<file path="src/rtl/alu_pkg.sv">
// alu_pkg: shared ALU opcode encoding, widths and sequencer state type
package alu_pkg;
  localparam int ALU_W = 64;
  localparam int ALU_CTL_W = 4;
  typedef enum logic [ALU_CTL_W-1:0] {
    ADD = 4'd1,
    SUB = 4'd2,
    MUL = 4'd3,
    SHL = 4'd4,
    SHR = 4'd5,
    DIV = 4'd6,
    NOT = 4'd7
  } alu_op_e;
  typedef enum logic [1:0] {IDLE, ISSUE, CAPT, RESP} alu_seq_state_e;
endpackage

</file>
<file path="src/rtl/alu_seq.sv">
// alu_seq: valid/ready sequencer in front of the registered ALU; issue, wait one cycle, capture, respond.
// Optional ALU_SEQ_DIVZERO_TRAP_EN answers DIV-by-zero locally with an error response instead of issuing it.
module alu_seq
  import alu_pkg::*;
#(
  parameter int WIDTH = ALU_W,
  parameter int CTL_W = ALU_CTL_W
) (
  input  logic             clk,
  input  logic             rst_n,
  input  logic             req_valid,
  output logic             req_ready,
  input  logic [CTL_W-1:0] req_op,
  input  logic [WIDTH-1:0] req_a,
  input  logic [WIDTH-1:0] req_b,
  output logic             rsp_valid,
  input  logic             rsp_ready,
  output logic [WIDTH-1:0] rsp_data,
  output logic             rsp_zero,
  output logic             rsp_err,
  output logic [CTL_W-1:0] alu_ctl,
  output logic [WIDTH-1:0] alu_a,
  output logic [WIDTH-1:0] alu_b,
  input  logic [WIDTH-1:0] alu_out,
  input  logic             alu_zero,
  output logic             busy
);
  alu_seq_state_e state;
  assign req_ready = state == IDLE;
  assign busy = state != IDLE;
  always_ff @(posedge clk or negedge rst_n) begin
    if (!rst_n) begin
      state <= IDLE;
      rsp_valid <= 1'b0;
      rsp_data <= '0;
      rsp_zero <= 1'b0;
      rsp_err <= 1'b0;
      alu_ctl <= '0;
      alu_a <= '0;
      alu_b <= '0;
    end else begin
      case (state)
        IDLE: if (req_valid) begin
`ifdef ALU_SEQ_DIVZERO_TRAP_EN
          if (req_op == CTL_W'(DIV) && req_b == '0) begin
            state <= RESP;
            rsp_valid <= 1'b1;
            rsp_data <= '1;
            rsp_zero <= 1'b0;
            rsp_err <= 1'b1;
          end else
`endif
          begin
            alu_ctl <= req_op;
            alu_a <= req_a;
            alu_b <= req_b;
            state <= ISSUE;
          end
        end
        ISSUE: state <= CAPT;
        CAPT: begin
          rsp_data <= alu_out;
          rsp_zero <= alu_zero;
          rsp_err <= 1'b0;
          rsp_valid <= 1'b1;
          state <= RESP;
        end
        RESP: if (rsp_ready) begin
          rsp_valid <= 1'b0;
          state <= IDLE;
        end
        default: state <= IDLE;
      endcase
    end
  end
endmodule

</file>
<file path="config.mk">
export PLATFORM = asap7
export DESIGN_NAME = alu_seq
export DESIGN_NICKNAME = d
export VERILOG_FILES = /design/src/rtl/alu_pkg.sv /design/src/rtl/alu_seq.sv
export SDC_FILE = /design/constraint.sdc
export NUM_CORES = 1
export LEC_CHECK = 0
export ABC_AREA = 0
export BUFFER_PORTS_ARGS = -buffer_cell BUFx2_ASAP7_75t_R
export CAP_MARGIN = 20
export CORE_MARGIN = 2.5
export CORE_UTILIZATION = 54
export CORNER = TC
export DETAILED_ROUTE_END_ITERATION = 6
export PLACE_DENSITY = 0.95
export SYNTH_ARGS = -nofsm -noshare
export SYNTH_HDL_FRONTEND = slang
export SYNTH_SLANG_ARGS = --single-unit
</file>
<file path="constraint.sdc">
# times in ps, capacitances in fF
create_clock -name clk -period 410 [get_ports clk]
set_input_delay 20.5 -clock clk [delete_from_list [all_inputs] [get_ports clk]]
set_output_delay 20.5 -clock clk [all_outputs]
set_load 1 [all_outputs]
</file>
<file path="asap7_excerpts/config.mk">
# Excerpt of asap7/config.mk
# A value set with ?= is a default, which the design's own settings replace.
export DONT_USE_CELLS          = *x1p*_ASAP7* *xp*_ASAP7*
export DONT_USE_CELLS          += SDF* ICG*
export IO_PLACER_H             ?= M4
export IO_PLACER_V             ?= M5
export MIN_ROUTING_LAYER       ?= M2
export MIN_CLK_ROUTING_LAYER   ?= M4
export MAX_ROUTING_LAYER       ?= M7
</file>
<file path="asap7_excerpts/tech.lef">
# Excerpt of asap7/lef/asap7_tech_1x_201209.lef
LAYER M2
  TYPE ROUTING ;
  DIRECTION HORIZONTAL ;
  WIDTH 0.018 ;
  PITCH 0.045 0.036 ;
END M2
LAYER M3
  TYPE ROUTING ;
  DIRECTION VERTICAL ;
  PITCH 0.036 ;
  WIDTH 0.018 ;
END M3
LAYER M4
  TYPE ROUTING ;
  DIRECTION HORIZONTAL ;
  PITCH 0.048 ;
  WIDTH 0.024 ;
END M4
LAYER M5
  TYPE ROUTING ;
  DIRECTION VERTICAL ;
  PITCH 0.048 ;
  WIDTH 0.024 ;
END M5
LAYER M6
  TYPE ROUTING ;
  DIRECTION HORIZONTAL ;
  PITCH 0.064 ;
  WIDTH 0.032 ;
END M6
LAYER M7
  TYPE ROUTING ;
  DIRECTION VERTICAL ;
  PITCH 0.064 ;
  WIDTH 0.032 ;
  TYPE ROUTING ;
  DIRECTION VERTICAL ;
END M7
# Excerpt of asap7/lef/asap7sc7p5t_28_R_1x_220121a.lef
SITE asap7sc7p5t
  CLASS CORE ;
  SIZE 0.054 BY 0.270 ;
END asap7sc7p5t
</file>
<file path="asap7_excerpts/setRC.tcl">
# Excerpt of asap7/setRC.tcl
# kohm/um and fF/um, for estimates until the routed wires are extracted.
set_layer_rc -layer M2 -resistance 4.62311E-02 -capacitance 1.84542E-01
set_layer_rc -layer M3 -resistance 3.63251E-02 -capacitance 1.53955E-01
set_layer_rc -layer M4 -resistance 2.03083E-02 -capacitance 1.89434E-01
set_layer_rc -layer M5 -resistance 1.93005E-02 -capacitance 1.71593E-01
set_layer_rc -layer M6 -resistance 1.18619E-02 -capacitance 1.76146E-01
set_layer_rc -layer M7 -resistance 1.25311E-02 -capacitance 1.47030E-01
set_wire_rc -signal -resistance 3.23151E-02 -capacitance 1.73323E-01
set_wire_rc -clock -resistance 5.13971E-02 -capacitance 1.44549E-01
</file>
<file path="asap7_excerpts/cells.lib">
/* Excerpt of the cell library that the flow read, with its values unchanged. Cells: for some kinds
   of gate, the type with the most instances after synthesis. It also covers part of the worst setup
   path after synthesis. Delay tables are given for some arcs of that path, cut to the rows and
   columns near its slews and loads. Of an arc's conditions, only those that set its delay on the
   path are kept. All files have the units and conditions of the first. Everything else is left out.
   */
/* asap7/lib/NLDM/asap7sc7p5t_AO_RVT_TT_nldm_211120.lib.gz */
library (asap7sc7p5t_AO_RVT_TT_nldm_211120) {
  delay_model : table_lookup;
  capacitive_load_unit (1,ff);
  leakage_power_unit : "1pW";
  time_unit : "1ps";
  voltage_unit : "1V";
  nom_temperature : 25;
  nom_voltage : 0.7;
  operating_conditions (PVT_0P7V_25C) {
    process : 1;
    temperature : 25;
    voltage : 0.7;
  }
  lu_table_template (delay_template_7x7_x1) {
    variable_1 : input_net_transition;
    variable_2 : total_output_net_capacitance;
  }
  cell (AO21x1_ASAP7_75t_R) {
    area : 0.08748;
    leakage_power () {
      value : 121.333;
    }
    pin (Y) {
      direction : output;
      function : "(A1 * A2) + (B)";
      timing () {
        related_pin : "B";
        timing_sense : positive_unate;
        timing_type : combinational;
        when : "(!A1 * A2)";
        cell_rise (delay_template_7x7_x1) {
          index_1 ("10, 20, 40");
          index_2 ("0.72, 1.44, 2.88");
          values ( \
            "15.5146, 18.6053, 24.4576", \
            "18.483, 21.5831, 27.4473", \
            "22.6296, 25.7789, 31.7062" \
          );
        }
      }
    }
    pin (A1) {
      direction : input;
      capacitance : 0.556025;
      rise_capacitance : 0.556025;
      fall_capacitance : 0.547479;
    }
    pin (A2) {
      direction : input;
      capacitance : 0.57002;
      rise_capacitance : 0.57002;
      fall_capacitance : 0.56961;
    }
    pin (B) {
      direction : input;
      capacitance : 0.570737;
      rise_capacitance : 0.56451;
      fall_capacitance : 0.570737;
    }
  }
}
/* asap7/lib/NLDM/asap7sc7p5t_INVBUF_RVT_TT_nldm_220122.lib.gz */
library (asap7sc7p5t_INVBUF_RVT_TT_nldm_211120) {
  lu_table_template (delay_template_7x7_x1) {
    variable_1 : input_net_transition;
    variable_2 : total_output_net_capacitance;
  }
  cell (BUFx2_ASAP7_75t_R) {
    area : 0.0729;
    pin (Y) {
      direction : output;
      function : "A";
      timing () {
        related_pin : "A";
        timing_sense : positive_unate;
        timing_type : combinational;
        cell_rise (delay_template_7x7_x1) {
          index_1 ("20, 40");
          index_2 ("2.88, 5.76, 11.52");
          values ( \
            "25.515, 31.5351, 43.0399", \
            "31.04, 37.1229, 48.6769" \
          );
        }
      }
    }
    pin (A) {
      direction : input;
      capacitance : 0.534279;
      rise_capacitance : 0.534279;
      fall_capacitance : 0.53423;
    }
  }
  cell (INVx1_ASAP7_75t_R) {
    area : 0.04374;
    leakage_power () {
      value : 51.1588;
    }
    pin (Y) {
      direction : output;
      function : "!A";
    }
    pin (A) {
      direction : input;
      capacitance : 0.619928;
      rise_capacitance : 0.619928;
      fall_capacitance : 0.619647;
    }
  }
  cell (INVx2_ASAP7_75t_R) {
    area : 0.05832;
    pin (Y) {
      direction : output;
      function : "!A";
      timing () {
        related_pin : "A";
        timing_sense : negative_unate;
        timing_type : combinational;
        cell_rise (delay_template_7x7_x1) {
          index_1 ("20, 40, 80, 160");
          index_2 ("2.88, 5.76");
          values ( \
            "14.8192, 20.7805", \
            "20.0835, 27.8112", \
            "27.2426, 38.1003", \
            "36.9854, 52.263" \
          );
        }
      }
    }
    pin (A) {
      direction : input;
      capacitance : 1.19281;
      rise_capacitance : 1.19281;
      fall_capacitance : 1.19161;
    }
  }
}
/* asap7/lib/NLDM/asap7sc7p5t_SEQ_RVT_TT_nldm_220123.lib */
library (asap7sc7p5t_SEQ_RVT_TT_nldm_220123) {
  lu_table_template (delay_template_7x7) {
    variable_1 : input_net_transition;
    variable_2 : total_output_net_capacitance;
  }
  cell (DFFASRHQNx1_ASAP7_75t_R) {
    area : 0.37908;
    leakage_power () {
      value : 288.555;
    }
    pin (QN) {
      direction : output;
      function : "IQN";
      timing () {
        related_pin : "CLK";
        timing_sense : non_unate;
        timing_type : rising_edge;
        cell_fall (delay_template_7x7) {
          index_1 ("5, 10");
          index_2 ("1.44, 2.88, 5.76");
          values ( \
            "58.133, 67.2161, 80.6453", \
            "59.8579, 68.9454, 82.3745" \
          );
        }
      }
    }
    pin (CLK) {
      direction : input;
      capacitance : 0.462899;
      rise_capacitance : 0.462899;
      fall_capacitance : 0.461096;
    }
    pin (D) {
      direction : input;
      capacitance : 0.561679;
      rise_capacitance : 0.561679;
      fall_capacitance : 0.558755;
    }
    pin (RESETN) {
      direction : input;
      capacitance : 0.73979;
      rise_capacitance : 0.73979;
      fall_capacitance : 0.737324;
    }
    pin (SETN) {
      direction : input;
      capacitance : 1.07945;
      rise_capacitance : 1.07724;
      fall_capacitance : 1.07945;
    }
    ff (IQN,IQNN) {
      clear : "!SETN";
      clocked_on : "CLK";
      next_state : "!D";
      preset : "!RESETN";
    }
  }
}
/* asap7/lib/NLDM/asap7sc7p5t_SIMPLE_RVT_TT_nldm_211120.lib.gz */
library (asap7sc7p5t_SIMPLE_RVT_TT_nldm_211120) {
  lu_table_template (delay_template_7x7_x1) {
    variable_1 : input_net_transition;
    variable_2 : total_output_net_capacitance;
  }
  cell (AND3x1_ASAP7_75t_R) {
    area : 0.08748;
    leakage_power () {
      value : 100.76;
    }
    pin (Y) {
      direction : output;
      function : "(A * B * C)";
      timing () {
        related_pin : "A";
        timing_sense : positive_unate;
        timing_type : combinational;
        cell_rise (delay_template_7x7_x1) {
          index_1 ("20, 40");
          index_2 ("0.72, 1.44");
          values ( \
            "26.0651, 29.7847", \
            "30.938, 34.7693" \
          );
        }
      }
    }
    pin (A) {
      direction : input;
      capacitance : 0.589755;
      rise_capacitance : 0.589102;
      fall_capacitance : 0.589755;
    }
    pin (B) {
      direction : input;
      capacitance : 0.553015;
      rise_capacitance : 0.553015;
      fall_capacitance : 0.541101;
    }
    pin (C) {
      direction : input;
      capacitance : 0.55229;
      rise_capacitance : 0.55229;
      fall_capacitance : 0.539277;
    }
  }
  cell (NOR2x1_ASAP7_75t_R) {
    area : 0.08748;
    leakage_power () {
      value : 82.0628;
    }
    pin (Y) {
      direction : output;
      function : "(!A * !B)";
    }
    pin (A) {
      direction : input;
      capacitance : 1.00136;
      rise_capacitance : 0.963743;
      fall_capacitance : 1.00136;
    }
    pin (B) {
      direction : input;
      capacitance : 1.01718;
      rise_capacitance : 1.01718;
      fall_capacitance : 1.01471;
    }
  }
}
</file>
======== The excerpt's cells in the synthesized netlist ========
instances and area
  cell             count  area of all instances (µm²)
  DFFASRHQNx1      200    75.816
  INVx1            200    8.748
  AO21x1           199    17.409
  NOR2x1           133    11.635
  AND3x1           66     5.774
  BUFx2            26     1.895
  INVx2            1      0.058
  other types (8)  33     5.161
  total            858    126.496

======== Cell delays on the worst setup path before layout ========
OpenSTA, ideal clock, no wires.
start of the path
  path kind ............................... flip-flop to flip-flop
  launch clock arrival .................... 0.0 ps
arc by arc
  cell         timing arc  edges       input transition (ps)  fanout  load capacitance (fF)  cell delay (ps)
  DFFASRHQNx1  CLK->QN     rise->fall  0.0                    4       4.27                   72.0
  INVx2        A->Y        fall->rise  47.0                   5       3.22                   22.3
  BUFx3        A->Y        rise->rise  25.7                   10      5.73                   28.5
  BUFx2        A->Y        rise->rise  21.2                   10      5.89                   32.1
  AND3x1       A->Y        rise->rise  29.6                   1       0.56                   27.6
  AO21x1       B->Y        rise->rise  11.9                   1       0.56                   15.4
end of the path
  arrival ................................. 197.9 ps
  data required time ...................... 390.8 ps
  path slack .............................. 192.9 ps

==> flow_summary_export.csv <==
group,metric,value,unit
pwr,irDropWorstVdd,0.00686,V
die,rows,55,
grt,global_route.usage.total,0.140,
clock_network,cts.sinks,200,
route,dr_total_vias,15400,
die,start_util,0.559,
final_layout,finish.cell_count_without_fillers,2158,
route,ant_nets,0,
die,fp.dieArea,412,µm²
pwr,seq_power_share,0.348,
timing,grt_setup_unrepaired,"no",
die,io_pins,402,
pwr,net-switching-power,1.37,mW
synthesis,syn-cell-area,126,µm²
final_layout,final_nets,2236,
pwr,power.static_leakage,148,nW
timing,worst_margin_slew,184,ps
pwr,power_switching_share,0.390,
die,die_h,20.3,µm
final_layout,syn_to_final_growth,67.9,%
timing,setup_viol_count_final,0,
setup_path,crit_path_max_fanout,69,
timing,hold_ws,3.12,ps
timing,period_needed,367,ps
final_layout,antennaDiodeCount,0,
clock_network,clk_root_buffer_cell,"BUFx4_ASAP7_75t_R",
synthesis,synth.distinct_cells,15,
pwr,power-per-cell-area,16500,nW/µm²
clock_network,clk_latency,88,ps
setup_path,timing_worst_setup_path_type,"reg2out",
grt,grt_start_max_net_pins,75,
setup_path,timing.critical_path.arrival,346,ps
timing,setup-tns-final,0,ps
clock_network,cts-root-to-sink-buffers,2,
worst_hold_path,min_path_type,"in2reg",
placed_design,post-dp-hpwl,3090,µm
synthesis,postSynthCellCount,858,
timing,timing.max_slew.rel_slack,0.425,
placed_design,place.port_buffers,400,
die,design.core.area,226,µm²
timing,period_share,0.894,
setup_path,cp_max_stage_cell,"DFFASRHQNx1_ASAP7_75t_R",
grt,number_of_global_route_vias_before_repair,11500,
route,routed_via_density,7.12,
route,routed_wl,6640,µm
pwr,power_frac_comb,0.515,
die,die_w,20.3,µm
setup_path,worst_path_largest_cell_delay,69,ps
timing,slew_viol_final,0,
run,maxCapViolCount,0,
route,drt_iter0_markers,548,
clock_network,cts.htree.levels,4,
setup_path,cp-end-kind,"output pin",
clock_network,postCtsSetupBuffers,0,
setup_path,worst-endpoint-required,390,ps
route,detail_route.wl_per_cell,3.08,µm
placed_design,finalWeightedCongestion,0.554,
pwr,totalPowerFinal,3.51,mW
pwr,power.share.clock,0.137,
synthesis,yosysWarningCount,1,
outcome,status,"finished clean",
synthesis,synth-seq-area-share,0.599,
synthesis,syn_avg_cell_area,0.147,µm²
placed_design,place.detailed.instances,1526,
timing,finClkSkew,7.58,ps
final_layout,fraction_of_final_layout_cells_with_drive_strength_greater_than_1,0.510,
placed_design,place_ws,119,ps
grt,grt_pass1_wl,7060,µm
timing,final.setup.worst_slack,43.3,ps
grt,gr-total-overflow,0,
timing,timing_hold_violations_final,0,
final_layout,most_common_library_cell_in_the_layout_ignoring_fill_and_taps,"BUFx2_ASAP7_75t_R",
timing,max_freq,2730,MHz
pwr,power_report.internal_total,2.14,mW
setup_path,worst_setup_path_start_kind,"flop",
route,drc,0,
final_layout,fill_cells,488,
synthesis,synth.ff_latch_count,200,
setup_path,timing.critical_path.cells,"BUFx3, NAND2x1, INVx1, BUFx2",
clock_network,clock_transition_at_the_registers_of_the_reported_paths,20,ps
clock_network,cts-buffers-inserted,17,
route,detail_route.first_pass.iterations,4,
clock_network,clock_tree_from_tritoncts,"done",
final_layout,layout.cells.most_common_list,"BUFx2_ASAP7_75t_R, INVx1_ASAP7_75t_R, DFFASRHQNx1_ASAP7_75t_R, TIEHIx1_ASAP7_75t_R, AO21x1_ASAP7_75t_R",
-- state kept, by name, indices dropped and copies added (netlist names) --
name / cells
alu_b: 64
alu_ctl: 4
rsp_data: 64
state: 2
rsp_valid: 1
alu_a: 64
rsp_zero: 1
-- cell usage after synthesis, drive strengths merged --
| cell type | n | area, µm² |
|---|---|---|
| AND3 | 67 | 5.98 |
| AO21 | 199 | 17.4 |
| AOI21 | 1 | 0.117 |
| BUF | 52 | 6.39 |
| DFFASRHQN | 200 | 75.8 |
| INV | 201 | 8.81 |
| NAND2 | 3 | 0.262 |
| NOR2 | 133 | 11.6 |
| TIEHI | 1 | 0.0437 |
| TIELO | 1 | 0.0437 |
-- final timing paths --
check	startpoint	end	slack, ps	cells after the start
max	state[0]	req_ready	43	4
min reg2reg	rsp_data[20]	rsp_data[20]	72	2
min	req_b[32]	alu_b[32]	3	5
max reg2reg	state[1]	alu_a[63]	56	5
min in group asynchronous	rst_n	alu_a[14]	7	5
max in group asynchronous	rst_n	alu_b[2]	335	5
-- what timing repair did --
action | CTS | global route
endpoints found under the hold margin | 271 | 174
resized for setup | 0 | 0
hold buffers | 312 | 288
-- per-stage QoR --
stage                      util  cell area (µm²)
after floorplan               -              135
after global placement    0.719              163
after detailed placement  0.719              163
after CTS                 0.846              191
after global routing      0.939              212
final                     0.939              212
-- power by group through the flow --
| stage | Clock, mW | Sequential (mW) | Combinational (mW) |
|---|---|---|---|
| final | 0.479 | 1.22 | 1.81 |
| after global routing | 0.487 | 1.22 | 1.84 |
| after CTS | 0.463 | 1.17 | 1.51 |
| after detailed placement | 0 | 1.19 | 1.30 |
| after global placement | 0 | 1.18 | 1.26 |
| after floorplan | 0 | 1.16 | 0.862 |
-- routing by layer --
layer,part of all wire,up-vias,track usage,wire (µm)
M1,-,4750,-,-
M2,0.22,7494,0.250,1480
M3,0.46,2633,0.279,3060
M4,0.23,459,0.104,1540
M5,0.083,20,0.0582,552
M6,0.00045,0,0,3
M7,0,-,0,0
-- cell type report --
class	count	area [µm²]	share of cell area
clock buffer	20	3.98	0.0187
clock inverter	12	1.87	0.00879
inverter	201	8.81	0.0415
multi-input combinational	403	35.4	0.167
sequential	200	75.8	0.357
tap	110	3.21	0.0151
tie	201	8.79	0.0414
timing repair buffer	1011	74.5	0.351
-- cells by family after synthesis --
logic type,after synthesis,share of synthesized area
buffers and inverters,253,0.120
and+or+nand+nor,203,0.141
DFF,200,0.599
AOI/OAI and AO/OA,200,0.139
other,2,0.000692
-- critical path, delay by kind of cell (launching register included) --
kind	cells	cell delay, ps
buf+inv	3	119
flops	1	69
simple gates	1	47
No activity file was read; power rests on OpenSTA's default activity.
